[config.mk]
export PLATFORM = asap7
export DESIGN_NAME = cache_line_fill
export DESIGN_NICKNAME = d
export VERILOG_FILES = /design/src/rtl/cache_fill_pkg.sv /design/src/rtl/line_buf.sv /design/src/rtl/cache_line_fill.sv
export SDC_FILE = /design/constraint.sdc
export NUM_CORES = 1
export LEC_CHECK = 0
export BUFFER_PORTS_ARGS = -buffer_cell BUFx4_ASAP7_75t_R
export CAP_MARGIN = 15
export CORE_MARGIN = 1.2
export CORE_UTILIZATION = 45
export CORNER = TC
export CTS_CLUSTER_DIAMETER = 50
export DETAILED_ROUTE_END_ITERATION = 12
export GPL_TIMING_DRIVEN = 0
export PLACE_DENSITY = 0.72
export SYNTH_ARGS = -nofsm -noshare
export SYNTH_HDL_FRONTEND = slang
export SYNTH_HIERARCHICAL = 1
export SYNTH_MINIMUM_KEEP_SIZE = 0
export SYNTH_SLANG_ARGS = --single-unit
[constraint.sdc]
# times in ps, capacitances in fF
create_clock -name clk -period 277 [get_ports clk]
set_input_delay 13.85 -clock clk [delete_from_list [all_inputs] [get_ports clk]]
set_output_delay 13.85 -clock clk [all_outputs]
set_load 1 [all_outputs]
[src/rtl/cache_fill_pkg.sv]
// Shared types and default geometry for the critical-word-first line-fill engine.
package cache_fill_pkg;
   typedef enum logic [1:0] {
      IDLE  = 2'd0,
      FETCH = 2'd1,
      RESP  = 2'd2
   } fill_state_t;

   localparam int DEF_ADDR_W     = 32;
   localparam int DEF_DATA_W     = 32;
   localparam int DEF_LINE_WORDS = 4;
endpackage

[src/rtl/line_buf.sv]
// Line storage: one word written per cycle at an index, whole line read out flat.
module line_buf
   import cache_fill_pkg::*;
#(
   parameter int DATA_W     = DEF_DATA_W,
   parameter int LINE_WORDS = DEF_LINE_WORDS,
   localparam int IDX_W     = $clog2(LINE_WORDS)
) (
   input  logic                         clk,
   input  logic                         rst_n,
   input  logic                         wr_en,
   input  logic [IDX_W-1:0]             wr_idx,
   input  logic [DATA_W-1:0]            wr_data,
   output logic [LINE_WORDS*DATA_W-1:0] line
);

   logic [DATA_W-1:0] words_r [LINE_WORDS];

   // word storage, cleared by reset
   always_ff @(posedge clk) begin
      if (!rst_n) begin
         for (int i = 0; i < LINE_WORDS; i++) begin
            words_r[i] <= '0;
         end
      end else if (wr_en) begin
         words_r[wr_idx] <= wr_data;
      end
   end

   // flatten: word i occupies bits [i*DATA_W +: DATA_W]
   always_comb begin
      line = '0;
      for (int i = 0; i < LINE_WORDS; i++) begin
         line[i*DATA_W +: DATA_W] = words_r[i];
      end
   end

endmodule

[src/rtl/cache_line_fill.sv]
// Critical-word-first cache line fill: fetches LINE_WORDS words starting at the
// missed word, wrapping within the line, then presents the whole line.
module cache_line_fill
   import cache_fill_pkg::*;
#(
   parameter int ADDR_W     = DEF_ADDR_W,
   parameter int DATA_W     = DEF_DATA_W,
   parameter int LINE_WORDS = DEF_LINE_WORDS
) (
   input  logic                         clk,
   input  logic                         rst_n,
   input  logic                         fill_req_valid,
   output logic                         fill_req_ready,
   input  logic [ADDR_W-1:0]            fill_req_addr,
   output logic                         fill_crit_valid,
   output logic [DATA_W-1:0]            fill_crit_data,
   output logic                         fill_rsp_valid,
   input  logic                         fill_rsp_ready,
   output logic [ADDR_W-1:0]            fill_rsp_addr,
   output logic [LINE_WORDS*DATA_W-1:0] fill_rsp_data,
   output logic                         fill_rsp_err,
   output logic                         mem_rd_req,
   output logic [ADDR_W-1:0]            mem_rd_addr,
   input  logic                         mem_rd_ack,
   input  logic [DATA_W-1:0]            mem_rd_data,
   input  logic                         mem_rd_err
);

   localparam int IDX_W  = $clog2(LINE_WORDS);
   localparam int BYTE_W = $clog2(DATA_W / 8);
   localparam int OFF_W  = $clog2(LINE_WORDS * DATA_W / 8);
   localparam logic [ADDR_W-1:0] OFF_MASK = ADDR_W'((64'd1 << OFF_W) - 64'd1);
   localparam logic [IDX_W-1:0]  LAST_CNT = IDX_W'(LINE_WORDS - 1);

   fill_state_t       state_r, state_n;
   logic [ADDR_W-1:0] base_r;
   logic [IDX_W-1:0]  idx_r, cnt_r;
   logic              err_r, ready_r, req_r, rsp_valid_r, crit_valid_r;
   logic [DATA_W-1:0] crit_data_r;
   logic              accept_s, ack_s;

   // next-state decode; ready is gated by its register so the first cycle after reset accepts nothing
   always_comb begin
      state_n  = state_r;
      accept_s = 1'b0;
      ack_s    = 1'b0;
      case (state_r)
         IDLE: begin
            if (fill_req_valid && ready_r) begin
               accept_s = 1'b1;
               state_n  = FETCH;
            end else begin
               state_n = IDLE;
            end
         end
         FETCH: begin
            if (mem_rd_ack) begin
               ack_s = 1'b1;
               if (cnt_r == LAST_CNT) begin
                  state_n = RESP;
               end else begin
                  state_n = FETCH;
               end
            end else begin
               state_n = FETCH;
            end
         end
         RESP: begin
            if (fill_rsp_ready) begin
               state_n = IDLE;
            end else begin
               state_n = RESP;
            end
         end
         default: state_n = IDLE;
      endcase
   end

   // state, registered handshake outputs, index/counter/error tracking
   always_ff @(posedge clk) begin
      if (!rst_n) begin
         state_r      <= IDLE;
         ready_r      <= 1'b0;
         req_r        <= 1'b0;
         rsp_valid_r  <= 1'b0;
         crit_valid_r <= 1'b0;
         crit_data_r  <= '0;
         base_r       <= '0;
         idx_r        <= '0;
         cnt_r        <= '0;
         err_r        <= 1'b0;
      end else begin
         state_r      <= state_n;
         ready_r      <= (state_n == IDLE);
         req_r        <= (state_n == FETCH);
         rsp_valid_r  <= (state_n == RESP);
         crit_valid_r <= ack_s && (cnt_r == {IDX_W{1'b0}});
         if (ack_s && (cnt_r == {IDX_W{1'b0}})) begin
            crit_data_r <= mem_rd_data;
         end
         if (accept_s) begin
            base_r <= fill_req_addr & ~OFF_MASK;
            idx_r  <= fill_req_addr[OFF_W-1:BYTE_W];
            cnt_r  <= {IDX_W{1'b0}};
            err_r  <= 1'b0;
         end else if (ack_s) begin
            idx_r  <= idx_r + IDX_W'(1);
            cnt_r  <= cnt_r + IDX_W'(1);
            err_r  <= err_r | mem_rd_err;
         end
      end
   end

   line_buf #(
      .DATA_W     (DATA_W),
      .LINE_WORDS (LINE_WORDS)
   ) u_line_buf (
      .clk     (clk),
      .rst_n   (rst_n),
      .wr_en   (ack_s),
      .wr_idx  (idx_r),
      .wr_data (mem_rd_data),
      .line    (fill_rsp_data)
   );

   assign fill_req_ready  = ready_r;
   assign fill_crit_valid = crit_valid_r;
   assign fill_crit_data  = crit_data_r;
   assign fill_rsp_valid  = rsp_valid_r;
   assign fill_rsp_addr   = base_r;
   assign fill_rsp_err    = err_r;
   assign mem_rd_req      = req_r;
   assign mem_rd_addr     = base_r + (ADDR_W'(idx_r) << BYTE_W);

endmodule

After elaboration in Yosys (flattened, before gate mapping) --
Memory sizes are Yosys's and may differ from the RTL's. Index checks and enable logic that the tools add are counted.
Word-level totals: logic and storage cells 47, register bits 71, memories kept 1, memory bits (writable) 128
Cells by class: eq/ne operators 5, multiplexer cells 18, bitwise operators 2, reduce and logical (&&, ||, !) cells 8, $add $sub $neg 3
Memory list:
- u_line_buf.words_r | depth 4, width 32, rd ports 4, clocked after Yosys merged registers in 0, write ports 4, line line_buf.sv:17 | logic [DATA_W-1:0] words_r [LINE_WORDS];
Operators by type and width (count):
- 32-bit by 4-bit adder with 32-bit output | 1
- 32-bit two-way mux | 1
- 32-bit OR reduction | 1
- 2-bit two-way mux | 6
- 1-bit two-way mux | 10
- 2-bit equality test (second input constant) | 3
- 2-bit logical NOT | 3
- 2-bit one-hot mux with 3 select lines | 1
- 2-bit by 1-bit adder with 2-bit output (second input constant) | 2
- 2-bit by 1-bit equality test with 1-bit output (second input constant) | 2
- 1-bit logical AND | 2
- 2-bit nonzero test | 1
- 2-bit OR reduction | 1
- 1-bit NOT | 1
- 1-bit OR | 1

Longest topological paths before layout --
Gate-level depths: netlist of run 1.
word-level depth 7, gate-level depth with buffers 7

By module --
Netlist of run 1, hierarchy kept.
Modules (own cells, without submodules):
- line_buf | sequential area each 37.325 um^2, cells each 676, times used 1, area each 83.033 um^2
- cache_line_fill | sequential area each 20.120 um^2, cells each 345, times used 1, area each 43.215 um^2

Worst setup path before layout of run 1 --
No wires, ideal clock.
kind register to register, start point register state_r[0], end point memory u_line_buf/words_r[0][0] (netlist bit), cell stages (with the launch flop) 8, slack 16.3 ps, arrival 243.1 ps, library setup time 17.6 ps, data required time 259.4 ps, cells stage by stage DFFHQNx1 INVx2 AND3x1 BUFx3 BUFx4f BUFx3 AND4x1 AO21x2
RTL lines:
- start, declared | line cache_line_fill.sv:35 | fill_state_t state_r, state_n;
- start signal, assigned | line cache_line_fill.sv:93 | state_r <= state_n;
- end, declared | line line_buf.sv:17

==> results by group, run 1 <==
Synth
  • Post-Syn Area per Cell: 0.1237 sq um
  • Area share of xor/xnor cells in the synthesized design: 0.2541%
  • Distinct cells, synth: 33
  • Seq/Total Area, Yosys: 45.50%
  • Simple-Gate Fraction of Synth Area: 20.38%
  • Yosys reg bits: 197
  • Post-Syn Area: 126.2 sq um
  • Synth top area share: 45.50%
  • Mapped Cells: 1021
  • Synth top area cells: DFFHQNx1 (46%), OA211x2 (8.6%), INVx1 (6.9%)
  • Adder-Cell Fraction of Synth Area: 0%
  • Largest family of logic cells by synthesized area: simple AND/OR/NAND/NOR gates
  • Synth warn: 33
  • Synth area leader: DFFHQNx1
  • Compound-Gate Fraction of Synth Area: 18.86%

Critical path
  • Crit path arrival time: 351 ps
  • Kind of critical path: reg2reg
  • Critical path required time: 356 ps
  • Critical Path Fanout Max: 10
  • Crit path launch type: flop
  • Reg2reg setup slack: 5 ps
  • Worst setup EP type: flop

Detailed routing
  • Final ANT Viol Nets: 0
  • Drt via density: 6.557
  • Vias: 10543
  • Pre-antenna DRT Iters: 4
  • DRC: 0
  • 1st-iter DRT viols: 221
  • Detailed Route WL: 3.543 mm
  • DR WL/cell: 2.203 microns

Power
  • Internal power: 1.497 mW
  • Power density over the cells: 11100 nW/um^2
  • Leak: 213.3 nW
  • Sw power: 0.4692 mW
  • Total power draw: 1.966 mW
  • Logic gate share of total power: 15.5%
  • Sequential power share: 45.2%
  • Peak supply drop: 0.006120 V
  • Clk pwr share: 39.3%
  • Sw Ratio: 23.86%

Global route
  • First-pass GRT wire length: 5.221 mm
  • GRT Max-Usage Layer: M2
  • M3 usage: 22.05%
  • Total GRT Usage: 11.32%
  • M2 usage: 25.15%
  • Vias in the first global route: 9670
  • Largest net degree at the start of global routing: 18
  • Total gr overflow: 0
  • GRT M4 Usage: 5.288%

CTS
  • Worst-Skew Late Latency: 88 ps
  • H-tree Lvls: 4
  • Clock Path Buffers: 2
  • CTS tree: done
  • Total CTS buffers: 17
  • TritonCTS Sinks: 197
  • Clock-pin slew on the worst setup and hold paths: 22 ps
  • Clk root buf: BUFx4

Die
  • Die Area: 366.7 sq um
  • Initial Utilization: 45.94%
  • I/O Pins: 299
  • Die width: 19.15 microns
  • Row cnt: 61
  • Area of the core: 274.8 sq um
  • Die height: 19.15 microns

Timing
  • Final period util: 98.12%
  • Final hold vios: 0
  • Max Clock Freq: 3.679 GHz
  • Final Max Slew Viols: 0
  • Max_slew headroom: 67.31%
  • Final min period: 271.8 ps
  • Slew @ Worst Pin: 104.6 ps
  • Fin Setup TNS: 0 ps
  • Tightest hold margin: 2.992 ps
  • Post-route clock skew: 8.548 ps
  • Setup ws final: 5.219 ps
  • RSZ-0062 raised after global routing: false
  • # setup viols final: 0

Final layout
  • Share of cells above drive strength 1: 61.57%
  • Leading cell type in the layout, fill and taps excluded: BUFx4
  • FILL cells: 1448
  • Most frequent cells in the layout: BUFx4 (290), BUFx2 (212), INVx1 (198), DFFHQNx1 (197), AND2x2 (97)
  • Area grow syn2layout: 40.29%
  • Register area: 57.45 sq um
  • Multi-input logic area: 49.89 sq um
  • # diodes: 0
  • Net count, final: 1543

Placement
  • Gpl congestion: 0.5418
  • Place WS: -12.21 ps
  • Final HPWL DP: 2.657 mm
  • Port Buffers: 289

Hold path
  • Hold Path Class: in2reg

Outcome
  • Outcome: finished clean

Run
  • Max-cap violations: 0
[through the flow]
stage	cell area [sq um]	std cells	utilization, %
3_3_place_gp	159.5	1437	58.05
4_1_cts	174.9	1583	63.65
5_1_grt	177.1	1608	64.45
6_report	177.1	1608	64.45
2_1_floorplan	126.5	1026	-
3_5_place_dp	159.5	1437	58.05
[power by group through the flow]
stage	clock network, mW	registers (mW)	logic (mW)
finish	0.773	0.888	0.305
global route	0.805	0.887	0.318
CTS	0.779	0.889	0.296
detailed placement	0	0.920	0.267
global placement	0	0.920	0.265
floorplan	0	0.919	0.154
[state kept, by name, indices dropped and copies added (netlist names)]
signal and count:
cnt_r 2, u_line_buf/words_r 128, idx_r 2, fill_req_ready 1, fill_crit_valid 1, fill_rsp_addr 28
state_r 2, fill_rsp_err 1, fill_crit_data 32
[Yosys cell counts (all sizes together)]
cell and instances:
OA211 93, AO31 1, AND3 39, AND2 97, OA21 2, AND4 67, BUF 114, DFFHQN 197
OR4 2, OR5 1, NAND2 2, INV 203, NOR2 2, XNOR2 2, TIELO 1, OR3 4
AO21 130, AOI21 1, OR2 62, NAND3 1
[cell families (layout without fill, tap and decap cells)]
logic type                count (synthesis)  in the layout
buffers and inverters                   317            777
DFF                                     197            197
AOI/OAI and AO/OA                       227            227
xor gates and xnor gates                  2              2
and+or+nand+nor                         277            277
other                                     1              6
[cell type report]
cell class	count	share of cell area (%)
buffer	114	5.713
clock inverter	6	0.7409
tie	6	0.1482
clock buffer	26	3.219
sequential	197	32.43
inverter	203	5.137
timing repair buffer	428	22.43
tap	122	2.009
multi-input combinational	506	28.17
[layer usage]
metal / share of wire, % / wire length (microns) / vias to the layer above
M7: 0 / 0 / -
M6: 0 / 0 / 0
M5: 3.9 / 137 / 0
M4: 11 / 403 / 160
M3: 46 / 1642 / 677
M2: 38 / 1360 / 5547
M1: - / - / 4159
[path summary, 6_finish.rpt]
| kind | to | start | cells after the start |
|---|---|---|---|
| worst max-delay path | u_line_buf/words_r[1][4]$_SDFFCE_PN0P_ | state_r[1]$_SDFF_PN0_ | 7 |
| worst min-delay path | fill_crit_data[22]$_SDFFE_PN0P_ | mem_rd_data[22] | 4 |
| worst max register to register | u_line_buf/words_r[1][4]$_SDFFCE_PN0P_ | state_r[1]$_SDFF_PN0_ | 7 |
| worst min register to register | fill_crit_data[5]$_SDFFE_PN0P_ | fill_crit_data[5]$_SDFFE_PN0P_ | 2 |
[repair_timing]
action                                  CTS  global route
endpoints found under the setup margin   90            89
endpoints found under the hold margin   197            23
pin swaps                                 0             2
cloned                                    0             1
hold buffers                            113            23
gates resized for setup                   3            14
setup buffers                             1             1
[worst max-delay path: stages (launching register included)]
cell	delay, ps
DFFHQNx1	56
BUFx12	29
AND3x1	28
BUFx6f	26
INVx3	9
OR3x2	50
BUFx6f	30
AO21x2	26
Power figures use the tool's default switching activity.
==> inputs of run 2 (changes only) <==
--- a/config.mk
+++ b/config.mk
@@ -13,9 +13,10 @@
 export CTS_CLUSTER_DIAMETER = 50
 export DETAILED_ROUTE_END_ITERATION = 12
 export GPL_TIMING_DRIVEN = 0
-export PLACE_DENSITY = 0.72
+export PLACE_DENSITY = 0.75
 export SYNTH_ARGS = -nofsm -noshare
 export SYNTH_HDL_FRONTEND = slang
 export SYNTH_HIERARCHICAL = 1
 export SYNTH_MINIMUM_KEEP_SIZE = 0
 export SYNTH_SLANG_ARGS = --single-unit
+export TNS_END_PERCENT = 5
==> constraint.sdc (replaced) <==
# times in ps, capacitances in fF
create_clock -name clk -period 230 [get_ports clk]
set_input_delay 11.5 -clock clk [delete_from_list [all_inputs] [get_ports clk]]
set_output_delay 11.5 -clock clk [all_outputs]
set_load 1 [all_outputs]
==> results by group, run 2 (synthesis gave the netlist of run 1 again) <==
Detailed routing
  • Detailed Route WL: 3.558 mm (was 3.543 mm)
  • Drt via density: 6.551 (was 6.557)
  • DR WL/cell: 2.199 microns (was 2.203 microns)
  • DRC: 0 (unchanged)
  • 1st-iter DRT viols: 259 (was 221)
  • Vias: 10599 (was 10543)
  • Pre-antenna DRT Iters: 4 (unchanged)
  • Final ANT Viol Nets: 0 (unchanged)

Placement
  • Gpl congestion: 0.5496 (was 0.5418)
  • Final HPWL DP: 2.646 mm (was 2.657 mm)
  • Area after DPL: 160.0 sq um (was 159.5 sq um)
  • Place WS: -44.82 ps (was -12.21 ps)
  • Port Buffers: 289 (unchanged)

Final layout
  • Most frequent cells in the layout: BUFx4 (290), BUFx2 (208), INVx1 (197), DFFHQNx1 (197), AND2x2 (97) (was BUFx4 (290), BUFx2 (212), INVx1 (198), DFFHQNx1 (197), AND2x2 (97))
  • Reg with most FFs: u_line_buf/words_r (unchanged)
  • Share of cells above drive strength 1: 61.90% (was 61.57%)
  • Net count, final: 1553 (was 1543)
  • Post-route design area: 178.6 sq um (was 177.1 sq um)
  • Area grow syn2layout: 41.46% (was 40.29%)
  • Max FFs per register: 128 (unchanged)
  • # diodes: 0 (unchanged)
  • Leading cell type in the layout, fill and taps excluded: BUFx4 (unchanged)
  • FILL cells: 1379 (was 1448)

Die
  • Die Area: 366.7 sq um (unchanged)
  • I/O Pins: 299 (unchanged)
  • Die height: 19.15 microns (unchanged)
  • Initial Utilization: 45.94% (unchanged)
  • Area of the core: 274.8 sq um (unchanged)
  • Die width: 19.15 microns (unchanged)
  • Row cnt: 61 (unchanged)

Power
  • Power density over the cells: 12600 nW/um^2 (was 11100 nW/um^2)
  • Leak: 216.2 nW (was 213.3 nW)
  • Peak supply drop: 0.008013 V (was 0.006120 V)
  • Total power draw: 2.250 mW (was 1.966 mW)

Critical path
  • Critical Path Fanout Max: 8 (was 10)
  • Critical path required time: 312 ps (was 356 ps)
  • Crit path launch type: flop (unchanged)
  • Crit path arrival time: 348 ps (was 351 ps)
  • Worst setup EP type: flop (unchanged)
  • Kind of critical path: reg2reg (unchanged)

Global route
  • Total GRT Usage: 11.48% (was 11.32%)
  • GRT M4 Usage: 5.650% (was 5.288%)
  • Vias in the first global route: 9905 (was 9670)
  • GRT Max-Usage Layer: M2 (unchanged)
  • M2 usage: 24.86% (was 25.15%)
  • M3 usage: 22.74% (was 22.05%)
  • Total gr overflow: 0 (unchanged)
  • Largest net degree at the start of global routing: 20 (was 18)
  • First-pass GRT wire length: 5.306 mm (was 5.221 mm)

Run
  • Max-cap violations: 0 (unchanged)

Outcome
  • Outcome: finished with violations (was finished clean)
  • Failing checks: negative setup slack

Timing
  • Max_slew headroom: 80.60% (was 67.31%)
  • Final min period: 266.4 ps (was 271.8 ps)
  • Final hold vios: 0 (unchanged)
  • Final period util: 115.8% (was 98.12%)
  • Post-route clock skew: 7.092 ps (was 8.548 ps)
  • # setup viols final: 185 (was 0)
  • Tightest hold margin: 7.145 ps (was 2.992 ps)
  • Final Max Slew Viols: 0 (unchanged)
  • Slew @ Worst Pin: 62.08 ps (was 104.6 ps)
  • Setup ws final: -36.37 ps (was 5.219 ps)
  • Fin Setup TNS: -4678 ps (was 0 ps)
  • Max Clock Freq: 3.754 GHz (was 3.679 GHz)
  • RSZ-0062 raised after global routing: true (was false)

CTS
  • CTS tree: done (unchanged)
  • H-tree Lvls: 4 (unchanged)
  • Total CTS buffers: 17 (unchanged)
  • Clk root buf: BUFx4 (unchanged)
  • Clock-pin slew on the worst setup and hold paths: 21 ps (was 22 ps)
  • Worst-Skew Late Latency: 88 ps (about the same)
  • TritonCTS Sinks: 197 (unchanged)
  • Clock Path Buffers: 2 (unchanged)

Hold path
  • Hold Path Class: in2reg (unchanged)
-- run 2: worst max-delay path: stages, from the launching register on --
cell and delay (ps):
DFFHQNx1 56, BUFx12 28, AND3x1 27, BUFx6f 23, INVx3 8, OR3x2 56
BUFx6f 31, AO21x2 24
-- run 2: what timing repair did --
| item | in CTS | in global routing |
|---|---|---|
| endpoints found under the setup margin | 187 | 194 |
| hold buffers | 134 | 5 |
| resized for setup | 28 | 12 |
| setup buffers | 7 | 0 |
| gates cloned | 3 | 0 |
| endpoints found under the hold margin | 197 | 5 |
| pin swaps | 87 | 39 |
-- run 2: power breakdown --
part           internal (mW)  leakage, nW  total, mW  switching [mW]
logic                  0.213          165      0.376           0.163
registers               1.06         43.4       1.07         0.00936
clock network          0.373         7.51      0.806           0.433
-- run 2: worst paths after layout --
path                                                      from  slack, ps  cells after the start                                 endpoint
worst max register to register           state_r[1]$_SDFF_PN0_        -36                      7  u_line_buf/words_r[0][16]$_SDFFCE_PN0P_
worst min register to register  fill_crit_data[1]$_SDFFE_PN0P_         76                      2           fill_crit_data[1]$_SDFFE_PN0P_
worst max-delay path                     state_r[1]$_SDFF_PN0_        -36                      7  u_line_buf/words_r[0][16]$_SDFFCE_PN0P_
worst min-delay path                            fill_req_valid          7                      4                    state_r[0]$_SDFF_PN0_
-- run 2: metrics by stage --
step	util, %	instances
3_3_place_gp	58.23	1437
5_1_grt	64.98	1618
2_1_floorplan	-	1026
3_5_place_dp	58.23	1437
4_1_cts	64.74	1613
6_report	64.98	1618
-- run 2: cell type report --
cell class	count	area, sq um	share of cell area, %
tap	122	3.558	1.992
buffer	114	11.01	6.164
multi-input combinational	506	49.89	27.94
inverter	203	9.127	5.111
sequential	197	57.45	32.17
clock inverter	13	2.756	1.543
timing repair buffer	438	40.85	22.88
clock buffer	19	3.689	2.065
tie	6	0.2624	0.1470
-- run 2: routing by layer --
metal,routed length [microns],up-vias
M7,0,-
M6,0,0
M1,-,4179
M2,1342,5562
M3,1655,695
M4,427,163
M5,133,0
